==> src/rtl/writeback_arbiter_pkg.sv <==
// ---------------------------------------------------------------------------
// writeback_arbiter_pkg
// Shared core types for the writeback stage and the LSU.
//   REG_ADDR_W : width of a register-file address (32 architectural regs)
//   XLEN       : datapath width
//   NUM_REGS   : number of architectural registers
//   wb_entry_t : one pending register write {rd, data}
//   reg_onehot : decodes a register address into a NUM_REGS-wide one-hot mask
// ---------------------------------------------------------------------------
package writeback_arbiter_pkg;

   localparam int REG_ADDR_W = 5;
   localparam int XLEN       = 32;
   localparam int NUM_REGS   = 32;

   typedef struct packed {
      logic [REG_ADDR_W-1:0] rd;
      logic [XLEN-1:0]       data;
   } wb_entry_t;

   // One-hot decode of a destination register, used to build hazard masks.
   function automatic logic [NUM_REGS-1:0] reg_onehot(input logic [REG_ADDR_W-1:0] rd);
      reg_onehot     = '0;
      reg_onehot[rd] = 1'b1;
   endfunction

endpackage

==> src/rtl/writeback_arbiter_fifo.sv <==
// ---------------------------------------------------------------------------
// wb_fifo
// Circular buffer of DEPTH wb_entry_t records holding LSU results that lost
// arbitration for the register-file write port.
// Ports:
//   clk, rst     : clock and synchronous active-high reset
//   push         : enqueue push_entry (ignored when full)
//   push_entry   : entry to enqueue
//   pop          : drop the head entry (ignored when empty)
//   head         : oldest entry
//   count        : number of stored entries
//   full, empty  : occupancy flags
//   entries      : raw storage, slot i of the circular buffer
//   entry_valid  : bit i set when slot i currently holds a queued entry
// DEPTH must be a power of two so the pointers wrap by natural overflow.
// ---------------------------------------------------------------------------
module wb_fifo
   import writeback_arbiter_pkg::*;
#(
   parameter  int DEPTH = 4,
   localparam int PTR_W = $clog2(DEPTH),
   localparam int CNT_W = $clog2(DEPTH + 1)
) (
   input  logic                  clk,
   input  logic                  rst,
   input  logic                  push,
   input  wb_entry_t             push_entry,
   input  logic                  pop,
   output wb_entry_t             head,
   output logic [CNT_W-1:0]      count,
   output logic                  full,
   output logic                  empty,
   output wb_entry_t [DEPTH-1:0] entries,
   output logic [DEPTH-1:0]      entry_valid
);

   wb_entry_t        mem [DEPTH];
   logic [PTR_W-1:0] wr_ptr;
   logic [PTR_W-1:0] rd_ptr;
   logic             do_push;
   logic             do_pop;

   assign full    = (count == CNT_W'(DEPTH));
   assign empty   = (count == '0);
   assign do_push = push && !full;
   assign do_pop  = pop && !empty;
   assign head    = mem[rd_ptr];

   // Pointer and occupancy bookkeeping. A simultaneous push and pop leaves
   // the count unchanged while both pointers move forward one slot.
   always_ff @(posedge clk) begin
      if (rst) begin
         wr_ptr <= '0;
         rd_ptr <= '0;
         count  <= '0;
      end else begin
         if (do_push) begin
            wr_ptr <= wr_ptr + PTR_W'(1);
         end
         if (do_pop) begin
            rd_ptr <= rd_ptr + PTR_W'(1);
         end
         count <= count + CNT_W'(do_push) - CNT_W'(do_pop);
      end
   end

   // Payload storage carries no reset; occupancy alone decides what is live.
   always_ff @(posedge clk) begin
      if (do_push) begin
         mem[wr_ptr] <= push_entry;
      end
   end

   // A slot is live when its distance from the read pointer, measured
   // modulo DEPTH, is smaller than the number of stored entries.
   for (genvar i = 0; i < DEPTH; i++) begin : g_slot
      logic [PTR_W-1:0] offset;
      assign offset         = PTR_W'(i) - rd_ptr;
      assign entry_valid[i] = (CNT_W'(offset) < count);
      assign entries[i]     = mem[i];
   end

endmodule

==> src/rtl/writeback_arbiter.sv <==
// ---------------------------------------------------------------------------
// writeback_arbiter
// Owns the single write port of the 32x32 register file and merges the ALU
// result stream (highest priority, no backpressure) with the LSU result
// stream (valid/ready). LSU results that cannot be written immediately are
// parked in wb_fifo; decode sees their destinations through pending_mask.
// Ports:
//   clk, rst                    : clock, synchronous active-high reset
//   alu_valid/alu_rd/alu_data   : ALU result for this cycle
//   lsu_valid/lsu_rd/lsu_data   : offered LSU result
//   lsu_ready                   : LSU result accepted this cycle
//   reg_write/write_reg/write_data : register-file write port
//   pipe_stall                  : registered; upstream must hold alu_valid low
//   pending_mask                : bit r set when a queued entry targets r
// ---------------------------------------------------------------------------
module writeback_arbiter
   import writeback_arbiter_pkg::*;
#(
   parameter int DEPTH = 4
) (
   input  logic                  clk,
   input  logic                  rst,
   input  logic                  alu_valid,
   input  logic [REG_ADDR_W-1:0] alu_rd,
   input  logic [XLEN-1:0]       alu_data,
   input  logic                  lsu_valid,
   output logic                  lsu_ready,
   input  logic [REG_ADDR_W-1:0] lsu_rd,
   input  logic [XLEN-1:0]       lsu_data,
   output logic                  reg_write,
   output logic [REG_ADDR_W-1:0] write_reg,
   output logic [XLEN-1:0]       write_data,
   output logic                  pipe_stall,
   output logic [NUM_REGS-1:0]   pending_mask
);

   localparam int CNT_W = $clog2(DEPTH + 1);

   wb_entry_t             fifo_head;
   wb_entry_t             lsu_entry;
   wb_entry_t             win;
   wb_entry_t [DEPTH-1:0] fifo_entries;
   logic [DEPTH-1:0]      fifo_valid;
   logic [CNT_W-1:0]      fifo_count;
   logic [CNT_W-1:0]      next_count;
   logic                  fifo_full;
   logic                  fifo_empty;
   logic                  fifo_push;
   logic                  fifo_pop;
   logic                  win_valid;
   logic                  bypass;
   logic                  stall_q;
   logic [NUM_REGS-1:0]   queued_mask;

   assign lsu_entry = '{rd: lsu_rd, data: lsu_data};

   wb_fifo #(.DEPTH(DEPTH)) u_fifo (
      .clk         (clk),
      .rst         (rst),
      .push        (fifo_push),
      .push_entry  (lsu_entry),
      .pop         (fifo_pop),
      .head        (fifo_head),
      .count       (fifo_count),
      .full        (fifo_full),
      .empty       (fifo_empty),
      .entries     (fifo_entries),
      .entry_valid (fifo_valid)
   );

   // Readiness only looks at current occupancy, so a full buffer refuses new
   // results even in a cycle where it is draining its head.
   assign lsu_ready = !rst && !fifo_full;

   // Write-port arbitration: ALU first, then the oldest queued LSU result,
   // then a direct LSU bypass when nothing is queued. Nothing wins in reset.
   always_comb begin
      win_valid = 1'b0;
      win       = '0;
      fifo_pop  = 1'b0;
      bypass    = 1'b0;
      if (!rst) begin
         if (alu_valid) begin
            win_valid = 1'b1;
            win       = '{rd: alu_rd, data: alu_data};
         end else if (!fifo_empty) begin
            win_valid = 1'b1;
            win       = fifo_head;
            fifo_pop  = 1'b1;
         end else if (lsu_valid) begin
            win_valid = 1'b1;
            win       = lsu_entry;
            bypass    = 1'b1;
         end
      end
   end

   // Any accepted LSU result that did not go straight to the register file
   // has to wait its turn in the buffer.
   assign fifo_push = lsu_valid && lsu_ready && !bypass;

   // x0 is hardwired to zero, so a winning rd of 0 is consumed silently and
   // the write port is parked at all-zeros whenever it is idle.
   always_comb begin
      reg_write  = win_valid && (win.rd != '0);
      write_reg  = reg_write ? win.rd   : '0;
      write_data = reg_write ? win.data : '0;
   end

   // Stall is raised one entry before the buffer is full, giving the ALU
   // result already in flight in the rising cycle somewhere to go.
   assign next_count = fifo_count + CNT_W'(fifo_push) - CNT_W'(fifo_pop);

   always_ff @(posedge clk) begin
      if (rst) begin
         stall_q <= 1'b0;
      end else begin
         stall_q <= (next_count >= CNT_W'(DEPTH - 1));
      end
   end

   assign pipe_stall = stall_q && !rst;

   // Hazard mask covers queued entries only; bypassed and ALU writes land in
   // the register file the same cycle and never need to be waited on.
   always_comb begin
      queued_mask = '0;
      for (int i = 0; i < DEPTH; i++) begin
         if (fifo_valid[i]) begin
            queued_mask = queued_mask | reg_onehot(fifo_entries[i].rd);
         end
      end
      queued_mask[0] = 1'b0;
   end

   assign pending_mask = rst ? '0 : queued_mask;

   // Upstream may still present one ALU result in the cycle stall rises, but
   // never once stall has been visible for a full cycle.
   assert property (@(posedge clk) disable iff (rst)
      (pipe_stall && $past(pipe_stall)) |-> !alu_valid)
      else $error("alu_valid asserted while pipe_stall held");

   // An offered LSU result should stay offered until it is taken.
   assert property (@(posedge clk) disable iff (rst)
      (lsu_valid && !lsu_ready) |=> lsu_valid)
      else $warning("lsu_valid withdrawn before handshake");

endmodule
==> config.mk <==
export PLATFORM = asap7
export DESIGN_NAME = writeback_arbiter
export DESIGN_NICKNAME = d
export VERILOG_FILES = /design/src/rtl/writeback_arbiter_pkg.sv /design/src/rtl/writeback_arbiter_fifo.sv /design/src/rtl/writeback_arbiter.sv
export SDC_FILE = /design/constraint.sdc
export NUM_CORES = 1
export LEC_CHECK = 0
export ABC_CLOCK_PERIOD_IN_PS = 845
export BUFFER_PORTS_ARGS = -buffer_cell BUFx4_ASAP7_75t_R
export CAP_MARGIN = 40
export CORE_UTILIZATION = 55
export CORNER = BC
export CTS_CLUSTER_DIAMETER = 10
export DETAILED_ROUTE_END_ITERATION = 8
export GPL_ROUTABILITY_DRIVEN = 1
export PLACE_DENSITY = 0.76
export SLEW_MARGIN = 15
export SYNTH_ARGS = -nofsm -noshare
export SYNTH_HDL_FRONTEND = slang
export SYNTH_SLANG_ARGS = --single-unit
==> constraint.sdc <==
# times in ps, capacitances in fF
create_clock -name clk -period 845 [get_ports clk]
set_input_delay 84.5 -clock clk [delete_from_list [all_inputs] [get_ports clk]]
set_output_delay 84.5 -clock clk [all_outputs]
set_load 0.5 [all_outputs]
==> results of run 1 <==
==> cells in the final DEF (no fill, tap or decap), types with 9 or more instances in the layout <==
cell,instances
AND2x2,34
OA22x2,15
OR4x1,18
OR3x1,47
AO21x1,143
AND3x1,51
AOI21x1,9
DFFHQNx1,157
NAND2x1,101
OA31x2,17
INVx1,95
OA21x2,64
AO32x1,23
NOR2x1,77
OA211x2,75
BUFx10,17
BUFx4,149
AND4x1,84
OA221x2,35
==> registers in the layout (all words and copies together) (netlist names), named ones only <==
| signal | cells |
|---|---|
| stall_q | 1 |
| u_fifo.wr_ptr | 2 |
| u_fifo.rd_ptr | 2 |
| u_fifo.mem | 148 |
| u_fifo.count | 3 |
==> logic make-up (layout without fill, tap and decap cells) <==
| kind of cell | count (synthesis) | after routing | synth area share, % |
|---|---|---|---|
| adders and majority gates | 2 | 2 | 0.221 |
| buffers and inverters | 228 | 298 | 9.78 |
| and+or+nand+nor | 433 | 433 | 26.3 |
| DFF | 158 | 158 | 30.3 |
| xor gates and xnor gates | 6 | 6 | 0.633 |
| other | 1 | 1 | 0.0288 |
| AOI/OAI and AO/OA | 405 | 405 | 32.7 |
==> layout make-up <==
class	count	area, um^2
clock inverters	8	1.27
flip-flops and latches	158	46.1
tie cells	1	0.0437
repair buffers	170	19.7
multi-input cells	846	91.1
clock buffers	22	4.42
well taps	122	3.56
fillers	1386	103
inverters	98	4.33
==> per-layer routing <==
layer,vias up,GRT usage (%),routed length [um]
M1,4575,-,-
M2,6540,30.6,1320
M3,997,25.2,1790
M4,119,3.75,492
M5,0,2.29,93
M6,0,0,0
M7,-,0,0
==> power groups by stage <==
stage               logic (mW)  clock network (mW)  registers [mW]
floorplan                0.676                   0           0.515
global placement         0.707                   0           0.576
detailed placement       0.742                   0           0.565
CTS                      0.745               0.274           0.555
global route             0.777               0.282           0.562
finish                   0.748               0.275           0.556
==> final timing paths <==
path                     start                 to  slack [ps]  depth (start not counted)
max            u_fifo.count[2]     write_data[10]         321                          7
min               lsu_data[19]  u_fifo.mem[0][19]          42                          2
max reg2reg    u_fifo.count[2]            stall_q         518                          9
min reg2reg  u_fifo.mem[3][12]  u_fifo.mem[3][12]          45                          2
==> worst max-delay path, delay by kind of cell, from the launching register on <==
family | cells | cell delay (ps)
and+or+nand+nor | 2 | 131
DFF | 1 | 84
AOI/OAI and AO/OA | 3 | 89
buffers and inverters | 2 | 57
==> per-stage QoR <==
step	cell area (um^2)	std cells	util, %	total power, mW
2_1_floorplan	152	1233	-	1.19
3_3_place_gp	161	1380	58.9	1.28
3_5_place_dp	165	1395	60.3	1.31
4_1_cts	170	1425	62.4	1.57
5_1_grt	170	1425	62.4	1.62
6_report	170	1425	62.4	1.58
==> flow_summary.ini, run 1 <==
[detailed_routing]
vias = 12200
drc = 0
ant_nets = 0
post_drt_wl_per_cell_um = 2.59
avgViaCountPerCell = 8.58
drtPass1Iterations = 4
routed_wl_um = 3700
drtIter0Drc = 329

[synthesis]
yosysWarnings = 1
synth.most_common_cell = DFFHQNx1
yosysTopAreaCell = DFFHQNx1
synth.distinct_cells = 39
syn_area_um2 = 152
postSynthCellCount = 1233
yosysSeqAreaShare_pct = 30.3
avgSynthCellArea_um2 = 0.123
yosys_most_used_dff = DFFHQNx1
yosys-top-cells-area = DFFHQNx1 30%, AO21x1 8.2%, NAND2x1 5.8%
yosysTopAreaCellShare_pct = 30.3
synth_common_cells = 158 x DFFHQNx1, 143 x AO21x1, 114 x BUFx2, 101 x NAND2x1, 96 x INVx1
ys_async_sr_fraction_pct = 0
synth_nets = 1312
synth-seq-cells = 158

[setup_path]
critPathRequiredTime_ps = 761
cpMostUsedCell = OA221x2
path_max_fanout = 40
start_kind = flip-flop
worstSetupPathType = flip-flop to output pin
critPathMaxStageDelay_ps = 84
end_kind = output pin
crit_chain = NAND3x2 -> OA221x2 -> OA31x2 -> OR5x1 -> BUFx12 -> OA221x2 -> BUFx4
crit_path_top_delay_cell = DFFHQNx1
arrival_ps = 440

[timing]
fin_worst_skew_ps = 4.10
fin_crit_sh_pct = 62.0
setup_violations = 0
fmax_ghz = 1.91
finalSetupTns_ps = 0
rsz0062_at_grt = no
worstMarginPinSlew_ps = 170
period_minus_slack_ps = 524
finalHoldViolations = 0
slew_viol_final = 0
setup_ws_ps = 321
slew_headroom_pct = 46.9
whs_ps = 41.6

[layout]
drive_above_1_share_pct = 36.0
antenna_cells = 0
syn_to_final_growth_pct = 12.1
nets = 1371

[placement]
gp_congestion = 0.582
port_buffers = 148
post-dp-hpwl_um = 2450
dp_slack_ps = 332

[clock_tree]
numCtsBuffers = 17
cts_root_buf = BUFx4
hold_buffers = 0
ctsResizeCount = 0
htreeDepth = 4
numClockSinks = 158
post-cts-setup-buffer-count = 0
cts_tree = built
max-clock-path-buffers = 2
clk_pin_slew_ps = 15
clk_latency_ps = 63

[pwr]
p_per_area_mw_per_mm2 = 9270
leakage_nw = 115
p_sw_mw = 0.569
intPower_mw = 1.01
p_sw_share_pct = 36.0
power.share.sequential_pct = 35.2
pwr-share-comb_pct = 47.4
clkPwrFrac_pct = 17.4
peakVddDrop_mv = 3.87

[global_route]
globalRoute.totalOverflow = 0
track_usage_pct = 12.7
grt_max_degree = 50
grt_pass1_wl_um = 5680
grt_pass1_vias = 10800

[floorplan]
core_um2 = 273
die_w_um = 18.6
die_area_um2 = 347
rows = 61
io_pins = 150
die_h_um = 18.6
initial_core_util_pct = 55.7

[run_status]
status = complete, no violations

[worst_hold_path]
hold_class = input pin to flip-flop

[run]
max_cap_viol_count = 0
No activity file was read; power rests on OpenSTA's default activity.
==> run 2, diff against run 1 <==
--- a/config.mk
+++ b/config.mk
@@ -5,15 +5,15 @@
 export SDC_FILE = /design/constraint.sdc
 export NUM_CORES = 1
 export LEC_CHECK = 0
-export ABC_CLOCK_PERIOD_IN_PS = 845
+export ABC_CLOCK_PERIOD_IN_PS = 460
 export BUFFER_PORTS_ARGS = -buffer_cell BUFx4_ASAP7_75t_R
 export CAP_MARGIN = 40
-export CORE_UTILIZATION = 55
+export CORE_UTILIZATION = 54
 export CORNER = BC
 export CTS_CLUSTER_DIAMETER = 10
 export DETAILED_ROUTE_END_ITERATION = 8
 export GPL_ROUTABILITY_DRIVEN = 1
-export PLACE_DENSITY = 0.76
+export PLACE_DENSITY = 0.78
 export SLEW_MARGIN = 15
 export SYNTH_ARGS = -nofsm -noshare
 export SYNTH_HDL_FRONTEND = slang
==> constraint.sdc (replaced) <==
# times in ps, capacitances in fF
create_clock -name clk -period 460 [get_ports clk]
set_input_delay 46 -clock clk [delete_from_list [all_inputs] [get_ports clk]]
set_output_delay 46 -clock clk [all_outputs]
set_load 0.5 [all_outputs]
==> run 2 against run 1 <==
Clock skew increased by 0.81 ps. Critical path depth unchanged. Sequential power increased by 82%. Total power increased by 83%. Combinational power increased by 83%. Final cell count increased by 0.14%. Non-clock buffer count unchanged. Final area decreased by 0.97%. Largest power group unchanged.
==> flow_summary.ini, run 2 (synthesized netlist as in run 1, its figures left out) <==
[setup_path]
arrival_ps = 393
crit_end = write_data[4]
reg2reg_depth = 4
cp-startpoint = u_fifo.count[0]
r2r_slack_ps = 153
worstSetupPathType = flip-flop to output pin
reg2reg_to = u_fifo.mem[1][4]
start_kind = flip-flop
end_kind = output pin
critPathRequiredTime_ps = 414
path_max_fanout = 19
timing.rr.start = u_fifo.wr_ptr[1]

[timing]
fmax_ghz = 2.28
fin_crit_sh_pct = 95.4
setup_violations = 0
fin_worst_skew_ps = 4.91
finalSetupTns_ps = 0
rsz0062_at_grt = no
finalHoldViolations = 0
slew_viol_final = 0
setup_ws_ps = 21.0
slew_headroom_pct = 43.0
period_minus_slack_ps = 439
worstMarginPinSlew_ps = 182

[layout]
drive_above_1_share_pct = 36.2
largest_reg_flops = 148
mostFrequentLayoutCell = DFFHQNx1
syn_to_final_growth_pct = 11.0
antenna_cells = 0
max_flop_register = u_fifo.mem
reg_top3 = u_fifo.mem x148, u_fifo.count x3
nets = 1371
final_cell_mix = 156 x DFFHQNx1, 149 x BUFx4, 143 x AO21x1

[pwr]
intPower_mw = 1.84
p_sw_share_pct = 36.3
pwr-share-comb_pct = 47.2
p_sw_mw = 1.05
clkPwrFrac_pct = 18.0
power.share.sequential_pct = 34.8
peakVddDrop_mv = 5.18
leakage_nw = 111
p_per_area_mw_per_mm2 = 17100

[global_route]
globalRoute.totalOverflow = 0
grt_max_degree = 99
track_usage_pct = 12.3
grt_pass1_vias = 10700
grt_pass1_wl_um = 5570

[floorplan]
rows = 61
io_pins = 150
die_h_um = 18.8
die_w_um = 18.8
die_area_um2 = 353
initial_core_util_pct = 55.1
core_um2 = 276

[clock_tree]
cts_root_buf = BUFx4
numCtsBuffers = 17
clk_latency_ps = 63
post-cts-setup-buffer-count = 0
numClockSinks = 158
htreeDepth = 4
hold_buffers = 0
max-clock-path-buffers = 2
cts_tree = built
clk_pin_slew_ps = 13

[run_status]
status = complete, no violations

[detailed_routing]
drc = 0
routed_wl_um = 3660
avgViaCountPerCell = 8.53
drtIter0Drc = 272
vias = 12200
ant_nets = 0
post_drt_wl_per_cell_um = 2.56
drtPass1Iterations = 4

[placement]
post-dp-hpwl_um = 2430
gp_congestion = 0.581
port_buffers = 148
dp_slack_ps = 57.3

[run]
max_cap_viol_count = 0

[worst_hold_path]
hold_class = input pin to flip-flop
[run 2: cell count changes in the layout (fill, tap and decap cells not counted), moves of 2 or more]
| cell | before | now |
|---|---|---|
| INVx5 | 4 | 2 |
| INVx3 | 1 | 3 |
| INVx6 | 1 | 4 |
| BUFx24 | 0 | 2 |
| BUFx16f | 8 | 2 |
| BUFx12 | 6 | 0 |
| BUFx3 | 7 | 17 |
[run 2: metrics by stage]
step | utilization [%] | cells | hold WS [ps] | area, um^2 | total power, mW
after floorplan | - | 1233 | 43.6 | 152 | 2.19
after global placement | 58.8 | 1393 | 44.5 | 162 | 2.36
after detailed placement | 59.0 | 1395 | 44.6 | 163 | 2.37
after CTS | 61.2 | 1427 | 2.33 | 169 | 2.89
after global routing | 61.2 | 1427 | 1.54 | 169 | 2.97
final | 61.2 | 1427 | 4.32 | 169 | 2.89
[run 2: area by class of cell]
| cell class | count | area, um^2 |
|---|---|---|
| Sequential cell | 158 | 46.1 |
| Clock inverter | 11 | 1.53 |
| Timing Repair Buffer | 170 | 17.7 |
| Tie cell | 1 | 0.0437 |
| Tap cell | 122 | 3.56 |
| Inverter | 98 | 4.33 |
| Multi-Input combinational cell | 846 | 91.1 |
| Fill cell | 1461 | 107 |
| Clock buffer | 21 | 4.48 |
[run 2: critical path, stage by stage (launching register included)]
cell and delay (ps):
DFFHQNx1 69, NAND3x2 55, NAND2x2 20, OA31x2 22, OR5x1 60, BUFx3 38
OA221x2 33, BUFx4 18
[run 2: power by group through the flow]
stage                     Combinational (mW)  Sequential (mW)  Clock (mW)
after CTS                               1.36             1.01       0.522
after global placement                  1.34             1.02           0
after detailed placement                1.35             1.02           0
after floorplan                         1.24            0.946           0
final                                   1.37             1.01       0.521
after global routing                    1.42             1.02       0.538
[run 2: routing by layer]
layer | part of all wire, % | GRT usage (%) | wire (um)
M2 | 35 | 28.7 | 1270
M3 | 49 | 25.3 | 1790
M4 | 14 | 3.73 | 499
M5 | 2.5 | 2.26 | 93
M6 | 0 | 0 | 0
M7 | 0 | 0 | 0
[run 2: worst min path at each step]
stage,from,endpoint,slack [ps],depth (start not counted)
after detailed placement,u_fifo.mem[1][26],u_fifo.mem[1][26],45,2
after global routing,lsu_data[21],u_fifo.mem[0][21],2,2
after floorplan,u_fifo.mem[1][0],u_fifo.mem[1][0],44,2
after global placement,u_fifo.mem[1][25],u_fifo.mem[1][25],45,2
after CTS,lsu_data[8],u_fifo.mem[0][8],2,2
final,lsu_data[3],u_fifo.mem[2][3],4,2
[run 2: repair_timing]
| action | 4_1_cts | 5_1_grt |
|---|---|---|
| endpoints found under the hold margin | 0 | 0 |
| setup endpoints to repair | 0 | 15 |
| gates resized for setup | 0 | 1 |
==> run 3, diff against run 2 <==
--- a/config.mk
+++ b/config.mk
@@ -8,12 +8,14 @@
 export ABC_CLOCK_PERIOD_IN_PS = 460
 export BUFFER_PORTS_ARGS = -buffer_cell BUFx4_ASAP7_75t_R
 export CAP_MARGIN = 40
+export CORE_MARGIN = 1.2
 export CORE_UTILIZATION = 54
 export CORNER = BC
 export CTS_CLUSTER_DIAMETER = 10
 export DETAILED_ROUTE_END_ITERATION = 8
 export GPL_ROUTABILITY_DRIVEN = 1
 export PLACE_DENSITY = 0.78
+export REMOVE_ABC_BUFFERS = 1
 export SLEW_MARGIN = 15
 export SYNTH_ARGS = -nofsm -noshare
 export SYNTH_HDL_FRONTEND = slang
==> run 3 against run 2 <==
Clock power grew 2%. Combinational power is essentially flat. First-iteration DRC count up 10%. Global-route usage down 0.53 points. Worst setup slack improved by 7.0 ps. Largest cell class unchanged.
==> flow_summary.ini, run 3 (synthesized netlist as in run 1, its figures left out) <==
[layout]
antenna_cells = 0
mostFrequentLayoutCell = DFFHQNx1
reg_top3 = u_fifo.mem x148, u_fifo.count x3
drive_above_1_share_pct = 36.8
finalCoreUtilization_pct = 62.2
n_fill_cell = 1407
max_flop_register = u_fifo.mem
syn_to_final_growth_pct = 12.5
nets = 1385
largest_reg_flops = 148
final_area_um2 = 171
final_cell_mix = 157 x DFFHQNx1, 149 x BUFx4, 143 x AO21x1

[timing]
finalHoldViolations = 0
worstMarginPinSlew_ps = 144
setup_ws_ps = 28.0
fin_worst_skew_ps = 4.98
period_minus_slack_ps = 432
finalSetupTns_ps = 0
fin_crit_sh_pct = 93.9
slew_viol_final = 0
slew_headroom_pct = 55.0
setup_violations = 0
whs_ps = 2.17
rsz0062_at_grt = no
fmax_ghz = 2.31

[run]
max_cap_viol_count = 0

[setup_path]
r2r_slack_ps = 134
reg2reg_to = u_fifo.mem[2][22]
timing.rr.start = u_fifo.count[1]
path_max_fanout = 26
end_kind = output pin
critPathMaxStageDelay_ps = 74
crit_path_top_delay_cell = DFFHQNx1
crit_end = write_data[22]
arrival_ps = 386
start_kind = flip-flop
crit_chain = NAND3x2 -> NAND2x2 -> OA31x2 -> OR5x1 -> BUFx3 -> OA221x2 -> BUFx4
cp-startpoint = u_fifo.count[1]
critPathRequiredTime_ps = 414
reg2reg_depth = 6
worstSetupPathType = flip-flop to output pin

[detailed_routing]
drc = 0
post_drt_wl_per_cell_um = 2.55
ant_nets = 0
drtPass1Iterations = 6
avgViaCountPerCell = 8.43
vias = 12100
drtIter0Drc = 300
routed_wl_um = 3670

[pwr]
clkPwrFrac_pct = 18.2
p_per_area_mw_per_mm2 = 17000
p_sw_share_pct = 37.1
p_sw_mw = 1.08
pwr-share-comb_pct = 47.8
leakage_nw = 113
power.share.sequential_pct = 34.0
peakVddDrop_mv = 5.77
intPower_mw = 1.83

[floorplan]
die_w_um = 19.2
die_h_um = 19.2
die_area_um2 = 368
initial_core_util_pct = 55.3
io_pins = 150
core_um2 = 275
rows = 61

[worst_hold_path]
hold_class = input pin to flip-flop
min_from = lsu_data[4]

[clock_tree]
max-clock-path-buffers = 2
cts_tree = built
numCtsBuffers = 17
numClockSinks = 158
cts_root_buf = BUFx4
clk_latency_ps = 65
clk_pin_slew_ps = 16
htreeDepth = 4
ctsResizeCount = 0

[global_route]
grt_pass1_wl_um = 5670
globalRoute.totalOverflow = 0
grt_pass1_vias = 10800
track_usage_pct = 11.8
grt_max_degree = 97

[placement]
gp_congestion = 0.574
place_area_um2 = 163
post-dp-hpwl_um = 2490
dp_slack_ps = 89.0
port_buffers = 148

[run_status]
status = complete, no violations
-- run 3: cell count changes in the layout (fill, tap and decap cells not counted), sizes merged --
cell and change:
BUF +12, CKINVDC +5, INV -3
-- run 3: what timing repair did --
| action | CTS | global route |
|---|---|---|
| hold buffers | 0 | 12 |
| endpoints found under the hold margin | 0 | 16 |
| setup buffers | 0 | 0 |
| setup endpoints to repair | 0 | 0 |
-- run 3: worst min path at each step --
stage / slack [ps] / cells past startpoint / to
after floorplan: 42 / 1 / u_fifo.count[1]
after CTS: 1 / 2 / u_fifo.mem[2][19]
after global placement: 44 / 2 / u_fifo.mem[3][5]
final: 2 / 2 / u_fifo.mem[2][4]
after global routing: 0.3 / 2 / u_fifo.mem[2][12]
after detailed placement: 44 / 2 / u_fifo.mem[1][19]
-- run 3: critical path: cells and delay by family (launching register included) --
kind | cells | cell delay [ps]
DFF | 1 | 74
buffers and inverters | 2 | 48
AOI/OAI and AO/OA | 2 | 56
and+or+nand+nor | 3 | 129
-- run 3: power by group through the flow --
| stage | Combinational, mW | Sequential, mW | Clock, mW |
|---|---|---|---|
| global placement | 1.35 | 1.01 | 0 |
| CTS | 1.38 | 0.991 | 0.528 |
| floorplan | 1.07 | 1.06 | 0 |
| finish | 1.39 | 0.991 | 0.529 |
| detailed placement | 1.37 | 1.01 | 0 |
| global route | 1.45 | 1.00 | 0.545 |
-- run 3: metrics by stage --
| stage | std cells | total power, mW |
|---|---|---|
| floorplan | 1103 | 2.13 |
| global placement | 1394 | 2.36 |
| detailed placement | 1397 | 2.38 |
| CTS | 1429 | 2.90 |
| global route | 1441 | 2.99 |
| finish | 1441 | 2.91 |
-- run 3: final cells by class --
type                       count  area [um^2]  share of cell area, %
multi-input combinational    846         91.1                   53.2
sequential                   158         46.1                   27.0
timing repair buffer         184         18.9                   11.0
inverter                      98         4.33                   2.53
clock buffer                  19         4.04                   2.36
tap                          122         3.56                   2.08
clock inverter                13         3.02                   1.76
tie                            1       0.0437                 0.0256
-- run 3: layer usage --
layer  routed length, um  track usage (%)  vias up
M1                     -                -     4604
M2                  1300             27.2     6460
M3                  1810             24.1      969
M4                   456             3.54      108
M5                   101             2.61        0
M6                     0                0        0
M7                     0                0        -
